===== config.mk =====
export PLATFORM = asap7
export DESIGN_NAME = pulse_shaper_flat
export DESIGN_NICKNAME = d
export VERILOG_FILES = /design/src/rtl/util_pkg.sv /design/src/rtl/pulse_shaper_if.sv /design/src/rtl/pulse_shaper_ch.sv /design/src/rtl/pulse_shaper.sv /design/src/flat_wrapper.sv
export SDC_FILE = /design/constraint.sdc
export NUM_CORES = 1
export LEC_CHECK = 0
export BUFFER_PORTS_ARGS = -buffer_cell BUFx2_ASAP7_75t_R
export CAP_MARGIN = 20
export CORE_MARGIN = 1
export CORE_UTILIZATION = 64
export CORNER = TC
export DETAILED_ROUTE_END_ITERATION = 7
export MAX_ROUTING_LAYER = M5
export PLACE_DENSITY_LB_ADDON = 0.25
export SYNTH_ARGS = -nofsm -noshare
export SYNTH_HDL_FRONTEND = slang
export SYNTH_SLANG_ARGS = --single-unit

===== constraint.sdc =====
# times in ps, capacitances in fF
create_clock -name clk -period 640 [get_ports clk]
set_input_delay 0 -clock clk [delete_from_list [all_inputs] [get_ports clk]]
set_output_delay 0 -clock clk [all_outputs]
set_load 2 [all_outputs]

===== src/rtl/util_pkg.sv =====
// Shared types and constants for the pulse utilities.
// Holds the per-channel FSM state encoding and the edge-detector reset value.
package util_pkg;

  typedef enum logic [1:0] {
    IDLE   = 2'd0,
    DELAY  = 2'd1,
    ACTIVE = 2'd2
  } pulse_state_t;

  // A high input held through reset must not look like a fresh rising edge.
  localparam logic D_Q_RST = 1'b1;

endpackage


===== src/rtl/pulse_shaper_if.sv =====
// Configuration, event and status bundle for the pulse_shaper block.
// Software/event side is the master; the shaper is the slave.
interface pulse_shaper_if
  import util_pkg::*;
#(
    parameter int CHANNELS = 4,
    parameter int CNT_W    = 8
);
    logic [CHANNELS-1:0]            en;
    logic [CHANNELS-1:0]            d;
    logic [CHANNELS-1:0][CNT_W-1:0] cfg_delay;
    logic [CHANNELS-1:0][CNT_W-1:0] cfg_width;
    logic [CHANNELS-1:0]            cfg_retrig;
    logic [CHANNELS-1:0]            ovr_clr;
    logic [CHANNELS-1:0]            q;
    logic [CHANNELS-1:0]            busy;
    logic [CHANNELS-1:0]            overrun;
    pulse_state_t [CHANNELS-1:0]    state;

    modport master (
        output en, d, cfg_delay, cfg_width, cfg_retrig, ovr_clr,
        input  q, busy, overrun, state
    );

    modport slave (
        input  en, d, cfg_delay, cfg_width, cfg_retrig, ovr_clr,
        output q, busy, overrun, state
    );
endinterface


===== src/rtl/pulse_shaper_ch.sv =====
// One pulse delay/stretch channel: rising-edge detect, IDLE/DELAY/ACTIVE FSM,
// down-counter with latched width, and a sticky overrun flag.
module pulse_shaper_ch
  import util_pkg::*;
#(
    parameter int CNT_W = 8
) (
    input  logic             clk,
    input  logic             rst,
    input  logic             en,
    input  logic             d,
    input  logic [CNT_W-1:0] cfg_delay,
    input  logic [CNT_W-1:0] cfg_width,
    input  logic             cfg_retrig,
    input  logic             ovr_clr,
    output logic             q,
    output logic             busy,
    output logic             overrun,
    output pulse_state_t     state
);
    localparam logic [CNT_W-1:0] CNT_ONE = CNT_W'(1);

    logic             d_q;
    logic             trig;
    logic [CNT_W-1:0] cnt;
    logic [CNT_W-1:0] w_lat;

    pulse_state_t     acc_state;
    logic [CNT_W-1:0] acc_cnt;

    assign trig = d & ~d_q & en;

    // Outcome of accepting a trigger from IDLE or from the last ACTIVE cycle.
    always_comb begin
        acc_state = IDLE;
        acc_cnt   = '0;
        if (cfg_width != '0) begin
            if (cfg_delay == '0) begin
                acc_state = ACTIVE;
                acc_cnt   = cfg_width;
            end else begin
                acc_state = DELAY;
                acc_cnt   = cfg_delay;
            end
        end
    end

    always_ff @(posedge clk) begin
        if (rst) begin
            d_q     <= D_Q_RST;
            state   <= IDLE;
            cnt     <= '0;
            w_lat   <= '0;
            q       <= 1'b0;
            busy    <= 1'b0;
            overrun <= 1'b0;
        end else begin
            d_q <= d;
            if (ovr_clr) overrun <= 1'b0;
            if (!en) begin
                state <= IDLE;
                cnt   <= '0;
                q     <= 1'b0;
                busy  <= 1'b0;
            end else begin
                unique case (state)
                    IDLE: begin
                        if (trig) begin
                            state <= acc_state;
                            cnt   <= acc_cnt;
                            w_lat <= cfg_width;
                            q     <= (acc_state == ACTIVE);
                            busy  <= (acc_state != IDLE);
                        end
                    end
                    DELAY: begin
                        if (trig) overrun <= 1'b1;
                        if (cnt == CNT_ONE) begin
                            state <= ACTIVE;
                            cnt   <= w_lat;
                            q     <= 1'b1;
                        end else begin
                            cnt <= cnt - CNT_ONE;
                        end
                    end
                    ACTIVE: begin
                        if (cnt == CNT_ONE) begin
                            if (trig) begin
                                state <= acc_state;
                                cnt   <= acc_cnt;
                                w_lat <= cfg_width;
                                q     <= (acc_state == ACTIVE);
                                busy  <= (acc_state != IDLE);
                            end else begin
                                state <= IDLE;
                                q     <= 1'b0;
                                busy  <= 1'b0;
                            end
                        end else if (trig && cfg_retrig && cfg_width != '0) begin
                            cnt <= cfg_width;
                        end else begin
                            // A zero-width retrigger is ignored, like a zero-width trigger in IDLE.
                            if (trig && !cfg_retrig) overrun <= 1'b1;
                            cnt <= cnt - CNT_ONE;
                        end
                    end
                    default: begin
                        state <= IDLE;
                        q     <= 1'b0;
                        busy  <= 1'b0;
                    end
                endcase
            end
        end
    end
endmodule


===== src/rtl/pulse_shaper.sv =====
// Multi-channel programmable pulse delay/stretch engine.
// Pure replication of independent channels; no cross-channel logic.
module pulse_shaper
  import util_pkg::*;
#(
    parameter int CHANNELS = 4,
    parameter int CNT_W    = 8
) (
    input logic           clk,
    input logic           rst,
    pulse_shaper_if.slave ps
);
    for (genvar i = 0; i < CHANNELS; i++) begin : g_ch
        pulse_shaper_ch #(.CNT_W(CNT_W)) u_ch (
            .clk        (clk),
            .rst        (rst),
            .en         (ps.en[i]),
            .d          (ps.d[i]),
            .cfg_delay  (ps.cfg_delay[i]),
            .cfg_width  (ps.cfg_width[i]),
            .cfg_retrig (ps.cfg_retrig[i]),
            .ovr_clr    (ps.ovr_clr[i]),
            .q          (ps.q[i]),
            .busy       (ps.busy[i]),
            .overrun    (ps.overrun[i]),
            .state      (ps.state[i])
        );
    end
endmodule


===== src/flat_wrapper.sv =====
// flat-port wrapper written by rule: the top's interface ports become plain ports
module pulse_shaper_flat import util_pkg::*;
#(
    parameter int CHANNELS = 4,
    parameter int CNT_W    = 8
)
  (clk, rst, ps_en, ps_d, ps_cfg_delay, ps_cfg_width, ps_cfg_retrig, ps_ovr_clr, ps_q, ps_busy, ps_overrun, ps_state);
  pulse_shaper_if #(.CHANNELS(CHANNELS), .CNT_W(CNT_W)) ps_i ();
  input logic clk;
  input logic rst;
  input wire logic [$bits(ps_i.en)-1:0] ps_en;
  input wire logic [$bits(ps_i.d)-1:0] ps_d;
  input wire logic [$bits(ps_i.cfg_delay)-1:0] ps_cfg_delay;
  input wire logic [$bits(ps_i.cfg_width)-1:0] ps_cfg_width;
  input wire logic [$bits(ps_i.cfg_retrig)-1:0] ps_cfg_retrig;
  input wire logic [$bits(ps_i.ovr_clr)-1:0] ps_ovr_clr;
  output wire logic [$bits(ps_i.q)-1:0] ps_q;
  output wire logic [$bits(ps_i.busy)-1:0] ps_busy;
  output wire logic [$bits(ps_i.overrun)-1:0] ps_overrun;
  output wire logic [$bits(ps_i.state)-1:0] ps_state;
  assign ps_i.en = ps_en;
  assign ps_i.d = ps_d;
  assign ps_i.cfg_delay = ps_cfg_delay;
  assign ps_i.cfg_width = ps_cfg_width;
  assign ps_i.cfg_retrig = ps_cfg_retrig;
  assign ps_i.ovr_clr = ps_ovr_clr;
  assign ps_q = ps_i.q;
  assign ps_busy = ps_i.busy;
  assign ps_overrun = ps_i.overrun;
  assign ps_state = ps_i.state;
  pulse_shaper #(.CHANNELS(CHANNELS), .CNT_W(CNT_W)) u_core (.clk(clk), .rst(rst), .ps(ps_i));
endmodule

# --- Word-level counts from Yosys, hierarchy flattened ---
# Cells that the tools add are included.
word_totals:
  ff_bits: 88
  inputBits: 82
  elab_cells: 268
classes:
  addsub: 4
  n_eq_ne: 28
  muxes: 132
  bitwise_logic: 20
  n_reduce_logical: 56
op_table:
  columns: ["cell", "n"]
  rows:
  - ["two-way mux 8 bit", 32]
  - ["case mux 8 bit (3 select lines)", 4]
  - ["case mux 8 bit (2 select lines)", 4]
  - ["two-way mux 1 bit", 52]
  - ["two-way mux 2 bit", 24]
  - ["AND reduction 3 bit", 12]
  - ["== test 8 x 1 -> 1 bit (second input constant)", 4]
  - ["zero test 8 bit", 4]
  - ["nonzero test 8 bit", 4]
  - ["subtractor 8 x 1 -> 8 bit (second input constant)", 4]
  - ["!= test 2 bit (second input constant)", 12]
  - ["case mux 1 bit (3 select lines)", 8]
  - ["case mux 2 bit (3 select lines)", 4]
  - ["== test 2 bit (second input constant)", 8]
  - ["nonzero test 2 bit", 8]
  - ["logical AND 1 bit", 12]
  - ["inverter 1 bit", 12]
  - ["nonzero test 3 bit", 4]
  - ["AND 1 bit", 8]
  - ["== test 2 x 1 -> 1 bit (second input constant)", 4]
  - ["zero test 2 bit", 4]
  - ["case mux 1 bit (2 select lines)", 4]
  - ["OR reduction 2 bit", 4]
  - ["zero test 1 bit", 4]

# --- Longest topological paths before layout ---
# Gate-level depths: netlist of run 1.
logic_depth:
  ltp_word: 9
  ltp_mapped: 8

# --- Hierarchy ---
# A second synthesis of run 1 with hierarchy kept.
hier_totals:
  hier_cells: 808
  hier_area_um2: 100.310
modules_own_cells:
  columns: ["module", "instances", "cells_each", "area_per_inst_um2", "seq_area_each_um2"]
  rows:
  - ["pulse_shaper_ch", 4, 202, 25.078, 6.124]

# --- Worst setup path after synthesis of run 1 ---
# No wires, ideal clock.
synth_path:
  kind: "reg2reg"
  start: "reg u_core.g_ch[0].u_ch.cnt[5]"
  end: "reg u_core.g_ch[0].u_ch.w_lat[6]"
  setup_ps: 20.1
  arrival_ps: 271.0
  required_ps: 619.9
  path_slack_ps: 348.9
  path_stages_with_launch: 9
  synth_period_minus_slack_ps: 291.1
  path_cell_list: "DFFHQNx1 > BUFx6f > AND5x2 > AND4x1 > BUFx6f > OAI21x1 > BUFx6f > NAND2x1 > OA211x2"
synth_between:
  elab_chain_len: 3
synth_rtl:
  columns: ["element", "line_no", "text"]
  rows:
  - ["start, declared", "pulse_shaper_ch.sv:25", "logic [CNT_W-1:0] cnt;"]
  - ["start signal, assigned", "pulse_shaper_ch.sv:70", "cnt <= acc_cnt;"]
  - ["start signal, assigned", "pulse_shaper_ch.sv:80", "cnt <= w_lat;"]
  - ["start signal, assigned", "pulse_shaper_ch.sv:83", "cnt <= cnt - CNT_ONE;"]
  - ["== test 8 x 1 -> 1 bit", "pulse_shaper_ch.sv:87", "if (cnt == CNT_ONE) begin"]
  - ["!= test 2 bit (no source line)", null, null]
  - ["AND reduction 3 bit (no source line)", null, null]
  - ["end signal, assigned", "pulse_shaper_ch.sv:71", "w_lat <= cfg_width;"]
  - ["end signal, assigned", "pulse_shaper_ch.sv:91", "w_lat <= cfg_width;"]
  - ["end, declared", "pulse_shaper_ch.sv:26", "logic [CNT_W-1:0] w_lat;"]
# Every way passes these cells.
# A chain may end at the register's enable or synchronous reset.

# --- Worst setup path in the final report of run 1 ---
layout_path:
  start: "reg u_core.g_ch[0].u_ch.cnt[2]"
  end: "reg u_core.g_ch[0].u_ch.busy"
layout_between:
  elab_chain_len: 3
layout_rtl:
  columns: ["element", "line_no", "text"]
  rows:
  - ["== test 8 x 1 -> 1 bit", "pulse_shaper_ch.sv:87", null]
  - ["!= test 2 bit (no source line)", null, null]
  - ["AND reduction 3 bit (no source line)", null, null]
  - ["end signal, assigned", "pulse_shaper_ch.sv:73", "busy <= (acc_state != IDLE);"]
  - ["end signal, assigned", "pulse_shaper_ch.sv:93", "busy <= (acc_state != IDLE);"]
  - ["end, declared", "pulse_shaper_ch.sv:17", "output logic busy,"]
# Every way passes these cells.

==> flow_summary.yaml, run 1 <==
timing:
  slew_headroom: 0.507
  max_freq_mhz: 2810
  post-route-period-util: 0.556
  rsz0062_at_grt: "false"
  finalSetupViolations: 0
  slew_violations: 0
  finalWorstSetupSlack_ps: 284
  final_hold_viol_count: 0
  setup-tns-final_ps: 0
  worst_pin_slew_ps: 158
  finalClockSkew_ps: 5.30
  post-route-min-period_ps: 356
worst_setup_path:
  r2r_start: "u_core.g_ch[0].u_ch.cnt[2]$_SDFFE_PP0P_"
  worstSetupEndpointType: "flop"
  r2r_cells: 5
  worstReg2RegEnd: "u_core.g_ch[0].u_ch.busy$_SDFFE_PP0P_"
  reg2reg_setup_slack_ps: 284
  critical_path_class: "flop to flop"
  cp.arrival_ps: 419
  crit_fanout: 17
  start_kind: "flop"
  required_ps: 703
drt:
  wirelength_um: 2450
  vias_per_cell: 7.81
  drtIter0Drc: 304
  vias: 8905
  wl_per_cell_um: 2.15
  ant_nets: 0
  drc: 0
  dr.pass1.iters: 4
floorplan:
  rows: 46
  die_x_um: 14.7
  die_area_um2: 216
  die_h_um: 14.7
  start_util: 0.656
  io_pins: 102
  core_um2: 157
place:
  io_buffers: 101
  dp_slack_ps: 294
  dpl_cell_area_um2: 106
  place_congestion: 0.667
  dp_hpwl_um: 1750
global_routing:
  grt_usage: 0.181
  first_global_vias: 8122
  grt_pass1_wl_um: 3920
  grt_overflow: 0
  grt_max_degree: 44
synth:
  synth_seq_cells: 84
  synth_nets: 965
  synthCells: 883
  synth_area_per_cell_um2: 0.117
  post_synth_num_cell_types: 42
  yosysWarnings: 1
  netlist_area_um2: 103
  ys_seq_area_frac: 0.238
clock_tree:
  post-cts-setup-buffers: 0
  clkTransAtPathRegs_ps: 29
  htree_levels: 3
  cts_tree: "built"
  cts_root_buf: "BUFx4"
  cts_buffers: 9
  clk-insertion-delay-late_ps: 66
  clkSinkCount: 84
  cts_resized: 0
  clock_path_buffers: 2
power:
  p_per_area_nw_per_um2: 2850
  p_leak_uw: 0.116
  peakVddDrop_v: 0.00127
layout:
  fillCellCount: 753
  final_area_um2: 117
  area_delta_synth_final_pct: 13.9
  fin_nets: 1125
  final_common_cell: "BUFx2"
  most-common-layout-cells: "BUFx2 (230), INVx1 (112), DFFHQNx1 (84)"
  diodes: 0
  drive_above_1_share: 0.451
flow_run:
  maxCapViolCount: 0
worst_hold_path:
  holdPathEnd: "u_core.g_ch[2].u_ch.w_lat[4]$_SDFFE_PP0P_"
  hold_path.class: "input pin to flop"
  hold_depth: 4
  hp-start: "ps_cfg_width[20]"
run_status:
  outcome: "complete, no violations"
[stage by stage]
stage | cells | power [uW] | hold slack (ps) | utilization
finish | 1140 | 335 | 3.35 | 0.747
global route | 1140 | 343 | 0.286 | 0.747
CTS | 1133 | 332 | 0.507 | 0.744
detailed placement | 996 | 232 | 26.0 | 0.678
global placement | 996 | 230 | 24.6 | 0.678
floorplan | 883 | 216 | 1.85 | -
[critical path, stage by stage (launching register included)]
cell and delay (ps):
DFFHQNx1 92, AND5x2 52, AND4x1 59, OAI21x1 60
OA211x2 65, OA21x2 25
[registers in the layout, indices dropped and copies added, names as in the netlist]
signal and flops:
u_core.g_ch.u_ch.cnt 32, u_core.g_ch.u_ch.q 2, u_core.g_ch.u_ch.state 6, u_core.g_ch.u_ch.d_q 4, u_core.g_ch.u_ch.busy 4, u_core.g_ch.u_ch.overrun 4, u_core.g_ch.u_ch.w_lat 32
[synth_stat cells, drive strengths merged]
library cell | count | area (um2)
OAI22 | 15 | 2.19
AO22 | 9 | 1.18
AND3 | 23 | 2.01
AND5 | 9 | 1.40
AND2 | 36 | 3.15
XOR2 | 9 | 1.44
XNOR2 | 12 | 1.92
OR5 | 2 | 0.233
AO31 | 5 | 1.17
NAND3 | 11 | 1.90
AO221 | 11 | 1.60
AO222 | 2 | 0.350
OA21 | 60 | 6.12
DFFHQN | 84 | 24.5
NAND2 | 72 | 6.30
NOR2 | 38 | 3.32
AO211 | 1 | 0.233
OR3 | 39 | 3.41
OA22 | 3 | 0.437
OR2 | 16 | 1.40
AO33 | 1 | 0.146
AO32 | 6 | 0.700
AOI22 | 2 | 0.292
OR4 | 18 | 1.84
BUF | 80 | 6.71
OA31 | 13 | 2.84
AND4 | 23 | 2.38
OA211 | 64 | 7.46
AOI221 | 1 | 0.204
INV | 113 | 4.96
AOI21 | 52 | 6.07
OAI21 | 18 | 2.10
AO21 | 35 | 3.06
[worst max path at each step]
stage / start / to / slack, ps / cells past startpoint
CTS: u_core.g_ch[0].u_ch.cnt[2]$_SDFFE_PP0P_ / u_core.g_ch[0].u_ch.busy$_SDFFE_PP0P_ / 287 / 5
global placement: u_core.g_ch[0].u_ch.cnt[2]$_SDFFE_PP0P_ / u_core.g_ch[0].u_ch.busy$_SDFFE_PP0P_ / 302 / 5
finish: u_core.g_ch[0].u_ch.cnt[2]$_SDFFE_PP0P_ / u_core.g_ch[0].u_ch.busy$_SDFFE_PP0P_ / 284 / 5
floorplan: u_core.g_ch[0].u_ch.cnt[5]$_SDFFE_PP0P_ / u_core.g_ch[0].u_ch.w_lat[6]$_SDFFE_PP0P_ / 349 / 8
global route: u_core.g_ch[0].u_ch.cnt[2]$_SDFFE_PP0P_ / u_core.g_ch[0].u_ch.busy$_SDFFE_PP0P_ / 273 / 5
detailed placement: u_core.g_ch[0].u_ch.cnt[2]$_SDFFE_PP0P_ / u_core.g_ch[0].u_ch.busy$_SDFFE_PP0P_ / 294 / 5
[final cells by class]
cell class	count	area, um2	area share
Multi-Input combinational cell	606	66.9	0.570
Sequential cell	84	24.5	0.209
Timing Repair Buffer	229	16.7	0.142
Inverter	113	4.96	0.0423
Tap cell	92	2.68	0.0229
Clock buffer	11	1.20	0.0102
Clock inverter	5	0.423	0.00360
[power by group]
group / switching, uW / leakage (uW) / internal, uW / total (uW)
Combinational: 35.6 / 0.0958 / 39.3 / 75.0
Clock: 58.9 / 0.00194 / 37.4 / 96.3
Sequential: 4.21 / 0.0185 / 159 / 163
[per-layer routing]
layer	track usage	vias to the layer above	wire length [um]	part of all wire
M7	-	-	0	0
M6	-	0	0	0
M1	-	3421	-	-
M4	0.0287	86	298	0.12
M2	0.308	4699	815	0.33
M3	0.298	699	1250	0.51
M5	0.0341	0	80	0.033
[repair_timing]
item	CTS	global route
hold buffers	121	7
setup endpoints to repair	0	0
endpoints found under the hold margin	70	7
[cells by family (layout without fill, tap and decap cells)]
family | after synthesis | after routing | synth area share
DFF | 84 | 84 | 0.238
xor gates and xnor gates | 21 | 21 | 0.0327
and+or+nand+nor | 287 | 287 | 0.265
buffers and inverters | 193 | 358 | 0.113
AOI/OAI and AO/OA | 298 | 298 | 0.351
No activity file was read; power rests on OpenSTA's default activity.
==> run 2, diff against run 1 <==
Settings changed: CORE_UTILIZATION 64 to 60.
Clock period 640 ps to 370 ps, I/O delays scaled along.
==> run 2 against run 1 <==
Net effect: design area increased by 1.4%; clock power increased by 92%; via count decreased by 1.7%; combinational power increased by 75%; utilization decreased by 4.5 points; die area increased by 5.7%; critical path depth unchanged; clock skew decreased by 0.75 ps; non-clock buffer count increased by 14; first-iteration DRC count decreased by 14%; wire length decreased by 1.9%; largest cell class unchanged; largest power group unchanged.
==> flow_summary.yaml, run 2 (same netlist as run 1, synthesis figures left out) <==
timing:
  setup-tns-final_ps: 0
  finalWorstSetupSlack_ps: 23.8
  slew_headroom: 0.576
  finalClockSkew_ps: 4.55
  holdWs_ps: 2.85
  max_freq_mhz: 2890
  worst_pin_slew_ps: 136
  slew_violations: 0
  post-route-min-period_ps: 346
  rsz0062_at_grt: "false"
  finalSetupViolations: 0
  final_hold_viol_count: 0
  post-route-period-util: 0.936
drt:
  wl_per_cell_um: 2.08
  ant_nets: 0
  wirelength_um: 2400
  vias: 8753
  dr.pass1.iters: 4
  drc: 0
  drtIter0Drc: 260
  vias_per_cell: 7.57
floorplan:
  die_h_um: 15.1
  core_um2: 169
  die_area_um2: 228
  rows: 48
  io_pins: 102
  die_x_um: 15.1
  start_util: 0.608
clock_tree:
  htree_levels: 3
  cts_buffers: 9
  clkSinkCount: 84
  clock_path_buffers: 2
  clkTransAtPathRegs_ps: 27
  clk-insertion-delay-late_ps: 66
  cts_root_buf: "BUFx4"
  cts_tree: "built"
power:
  power_uw: 596
  p_leak_uw: 0.120
  p_clk_frac: 0.310
  power_frac_comb: 0.219
  power_switching_uw: 160
  pwr-share-seq: 0.471
  peakVddDrop_v: 0.00183
  power_switching_share: 0.269
  p_per_area_nw_per_um2: 5010
  internal_power_uw: 436
place:
  io_buffers: 101
  dp_hpwl_um: 1710
  dp_slack_ps: 34.1
  dp.cells: 1020
  place_congestion: 0.684
layout:
  drive_above_1_share: 0.458
  multi_input_area_um2: 66.9
  fillCellCount: 929
  top_regs: "u_core.g_ch.u_ch.cnt (32), u_core.g_ch.u_ch.w_lat (32), u_core.g_ch.u_ch.state (6)"
  fin_cells: 1156
  diodes: 0
  area_delta_synth_final_pct: 15.5
  seqCellArea_um2: 24.5
  final_common_cell: "BUFx2"
  fin_nets: 1139
  most-common-layout-cells: "BUFx2 (225), INVx1 (112), DFFHQNx1 (84)"
worst_setup_path:
  start_kind: "flop"
  crit_fanout: 17
  cp.arrival_ps: 408
  required_ps: 431
  worstSetupEndpointType: "flop"
  critical_path_class: "flop to flop"
global_routing:
  first_global_vias: 8079
  grt_overflow: 0
  grt_usage: 0.167
  grt_pass1_wl_um: 3870
  grt_max_degree: 25
worst_hold_path:
  hold_path.class: "input pin to flop"
flow_run:
  maxCapViolCount: 0
run_status:
  outcome: "complete, no violations"
-- run 2: final cells by class --
| class | instances | share of cell area |
|---|---|---|
| multi-input cells | 606 | 0.562 |
| flip-flops and latches | 84 | 0.206 |
| repair buffers | 243 | 0.151 |
| inverters | 113 | 0.0417 |
| well taps | 96 | 0.0235 |
| clock buffers | 14 | 0.0153 |
-- run 2: metrics by stage --
step	util	cell area [um2]
detailed placement	0.639	108
global route	0.702	119
finish	0.702	119
floorplan	-	103
global placement	0.639	108
CTS	0.701	119
-- run 2: repair_timing --
action | 4_1_cts | 5_1_grt
resized for setup | 0 | 0
endpoints found under the hold margin | 69 | 2
setup buffers | 0 | 0
hold buffers | 120 | 2
-- run 2: worst max-delay path, stage by stage, from the launching register on --
cell and delay [ps]:
DFFHQNx1 81, AND5x2 53, AND4x1 58, OAI21x1 60
OA211x2 64, OA21x2 24
-- run 2: metal layers --
layer | track usage | up-vias | wire length (um)
M6 | - | 0 | 0
M5 | 0.0344 | 0 | 75
M2 | 0.298 | 4651 | 892
M4 | 0.0282 | 78 | 246
M3 | 0.262 | 577 | 1190
M1 | - | 3447 | -
M7 | - | - | 0
-- run 2: power by group through the flow --
stage | Combinational [uW] | Clock (uW) | Sequential (uW)
2_1_floorplan | 82.5 | 0 | 290
5_1_grt | 136 | 193 | 281
6_report | 131 | 185 | 281
3_5_place_dp | 109 | 0 | 292
3_3_place_gp | 108 | 0 | 292
4_1_cts | 129 | 186 | 281
-- run 2: path summary, 6_finish.rpt --
check                                               start                                       to  slack (ps)  cells after the start
setup / recovery  u_core.g_ch[0].u_ch.cnt[4]$_SDFFE_PP0P_    u_core.g_ch[0].u_ch.busy$_SDFFE_PP0P_          24                      5
hold reg to reg     u_core.g_ch[1].u_ch.busy$_SDFFE_PP0P_    u_core.g_ch[1].u_ch.busy$_SDFFE_PP0P_          67                      2
hold / removal                            ps_cfg_width[6]  u_core.g_ch[0].u_ch.cnt[6]$_SDFFE_PP0P_           3                      5
setup reg to reg  u_core.g_ch[0].u_ch.cnt[4]$_SDFFE_PP0P_    u_core.g_ch[0].u_ch.busy$_SDFFE_PP0P_          24                      5
==> run 3, diff against run 2 <==
Settings changed: REMOVE_ABC_BUFFERS from default to 1.
==> run 3 against run 2 <==
Net effect: sequential share of layout area fell by 0.29 points; critical path depth is the same; via count is 2.3% higher; design area rose by 1.4%; total power grew 6.2%; register-to-register slack improved by 30 ps; critical path type unchanged; largest cell class unchanged.
==> flow_summary.yaml, run 3 (same netlist as run 1, synthesis figures left out) <==
power:
  pwr-share-seq: 0.444
  power_switching_share: 0.266
  power_frac_comb: 0.209
  p_clk_frac: 0.347
  p_per_area_nw_per_um2: 5250
  peakVddDrop_v: 0.00170
  internal_power_uw: 465
  p_leak_uw: 0.123
  power_switching_uw: 168
worst_setup_path:
  r2r_cells: 5
  critical_path_class: "flop to flop"
  worstSetupEndpointType: "flop"
  cpPeakStageDelay_ps: 78
  reg2reg_setup_slack_ps: 54
  worstReg2RegEnd: "u_core.g_ch[2].u_ch.busy$_SDFFE_PP0P_"
  endpoint: "u_core.g_ch[2].u_ch.busy$_SDFFE_PP0P_"
  crit_fanout: 10
  worst_path_max_delay_cell: "DFFHQNx1"
  critPathLaunch: "u_core.g_ch[2].u_ch.cnt[5]$_SDFFE_PP0P_"
  crit_top_cell: "AND4x2"
  r2r_start: "u_core.g_ch[2].u_ch.cnt[5]$_SDFFE_PP0P_"
  crit_chain: "AND4x2 -> AND4x2 -> OR3x1 -> AND4x1 -> OA31x2"
  cp.arrival_ps: 373
  start_kind: "flop"
  required_ps: 427
timing:
  final_hold_viol_count: 0
  setup-tns-final_ps: 0
  post-route-period-util: 0.854
  finalSetupViolations: 0
  finalClockSkew_ps: 4.48
  post-route-min-period_ps: 316
  rsz0062_at_grt: "false"
  finalWorstSetupSlack_ps: 53.9
  max_freq_mhz: 3160
  slew_violations: 0
  worst_pin_slew_ps: 139
  slew_headroom: 0.566
drt:
  drc: 0
  dr.pass1.iters: 4
  vias_per_cell: 7.64
  vias: 8957
  wirelength_um: 2460
  ant_nets: 0
  wl_per_cell_um: 2.09
  drtIter0Drc: 207
place:
  io_buffers: 101
  dp_slack_ps: 56.5
  dp.cells: 1023
  place_congestion: 0.679
  dp_hpwl_um: 1710
clock_tree:
  htree_levels: 3
  clkSinkCount: 84
  cts_tree: "built"
  clk-insertion-delay-late_ps: 66
  cts_resized: 0
  cts_root_buf: "BUFx4"
  clock_path_buffers: 2
  clkTransAtPathRegs_ps: 27
  cts_buffers: 9
flow_run:
  maxCapViolCount: 0
layout:
  fin_nets: 1154
  most-common-layout-cells: "BUFx2 (236), INVx1 (112), DFFHQNx1 (84)"
  diodes: 0
  final_common_cell: "BUFx2"
  top_regs: "u_core.g_ch.u_ch.cnt (32), u_core.g_ch.u_ch.w_lat (32), u_core.g_ch.u_ch.state (6)"
  fillCellCount: 864
  post-route-util: 0.712
  area_delta_synth_final_pct: 17.1
  fin_cells: 1173
  drive_above_1_share: 0.466
floorplan:
  core_um2: 169
  rows: 48
  start_util: 0.608
  io_pins: 102
  die_area_um2: 228
  die_x_um: 15.1
  die_h_um: 15.1
global_routing:
  grt_usage: 0.170
  grt_pass1_wl_um: 3930
  first_global_vias: 8362
  grt_max_degree: 30
  grt_overflow: 0
run_status:
  outcome: "complete, no violations"
worst_hold_path:
  hold_path.class: "input pin to flop"
-- run 3: per-stage QoR --
stage / hold slack [ps] / instance area, um2 / total power, uW
2_1_floorplan: -5.29 / 96.3 / 367
3_3_place_gp: 24.6 / 108 / 401
3_5_place_dp: 24.9 / 108 / 402
4_1_cts: 0.238 / 120 / 633
5_1_grt: 0.188 / 121 / 649
6_report: 3.89 / 121 / 633
-- run 3: critical path, delay by kind of cell, from the launching register on --
kind             cells  cell delay (ps)
AND/OR/NAND/NOR      4              201
flip-flops           1               78
AO/OA/AOI/OAI        1               28
-- run 3: worst min-delay path by stage --
stage / end / startpoint / depth (start not counted)
4_1_cts: u_core.g_ch[2].u_ch.cnt[7]$_SDFFE_PP0P_ / ps_cfg_width[23] / 4
3_3_place_gp: u_core.g_ch[1].u_ch.state[0]$_SDFFE_PP0P_ / ps_en[1] / 2
6_report: u_core.g_ch[2].u_ch.w_lat[1]$_SDFFE_PP0P_ / ps_cfg_width[17] / 4
3_5_place_dp: u_core.g_ch[1].u_ch.state[0]$_SDFFE_PP0P_ / ps_en[1] / 2
5_1_grt: u_core.g_ch[1].u_ch.w_lat[0]$_SDFFE_PP0P_ / ps_cfg_width[8] / 4
2_1_floorplan: u_core.g_ch[0].u_ch.overrun$_SDFF_PP0_ / rst / 1
-- run 3: repair_timing --
| item | in CTS | in global routing |
|---|---|---|
| endpoints found under the hold margin | 71 | 5 |
| hold buffers | 129 | 5 |
| setup buffers | 0 | 0 |
-- run 3: per-layer routing --
metal / GRT usage / wire [um] / vias to the layer above
M3: 0.275 / 1220 / 681
M4: 0.0239 / 278 / 86
M7: - / 0 / -
M6: - / 0 / 0
M2: 0.299 / 882 / 4711
M1: - / - / 3479
M5: 0.0341 / 74 / 0
-- run 3: cell type report --
type	count	area (um2)	share of cell area
clock buffer	14	2.19	0.0181
sequential	84	24.5	0.203
inverter	113	4.96	0.0411
multi-input combinational	606	66.9	0.554
tap	96	2.80	0.0232
clock inverter	2	0.204	0.00169
timing repair buffer	258	19.1	0.159
-- run 3: power groups by stage --
stage	Clock [uW]	Sequential [uW]	Combinational [uW]
final	220	281	133
after global routing	230	281	138
after CTS	222	281	130
after detailed placement	0	292	109
after global placement	0	292	109
after floorplan	0	293	74.6
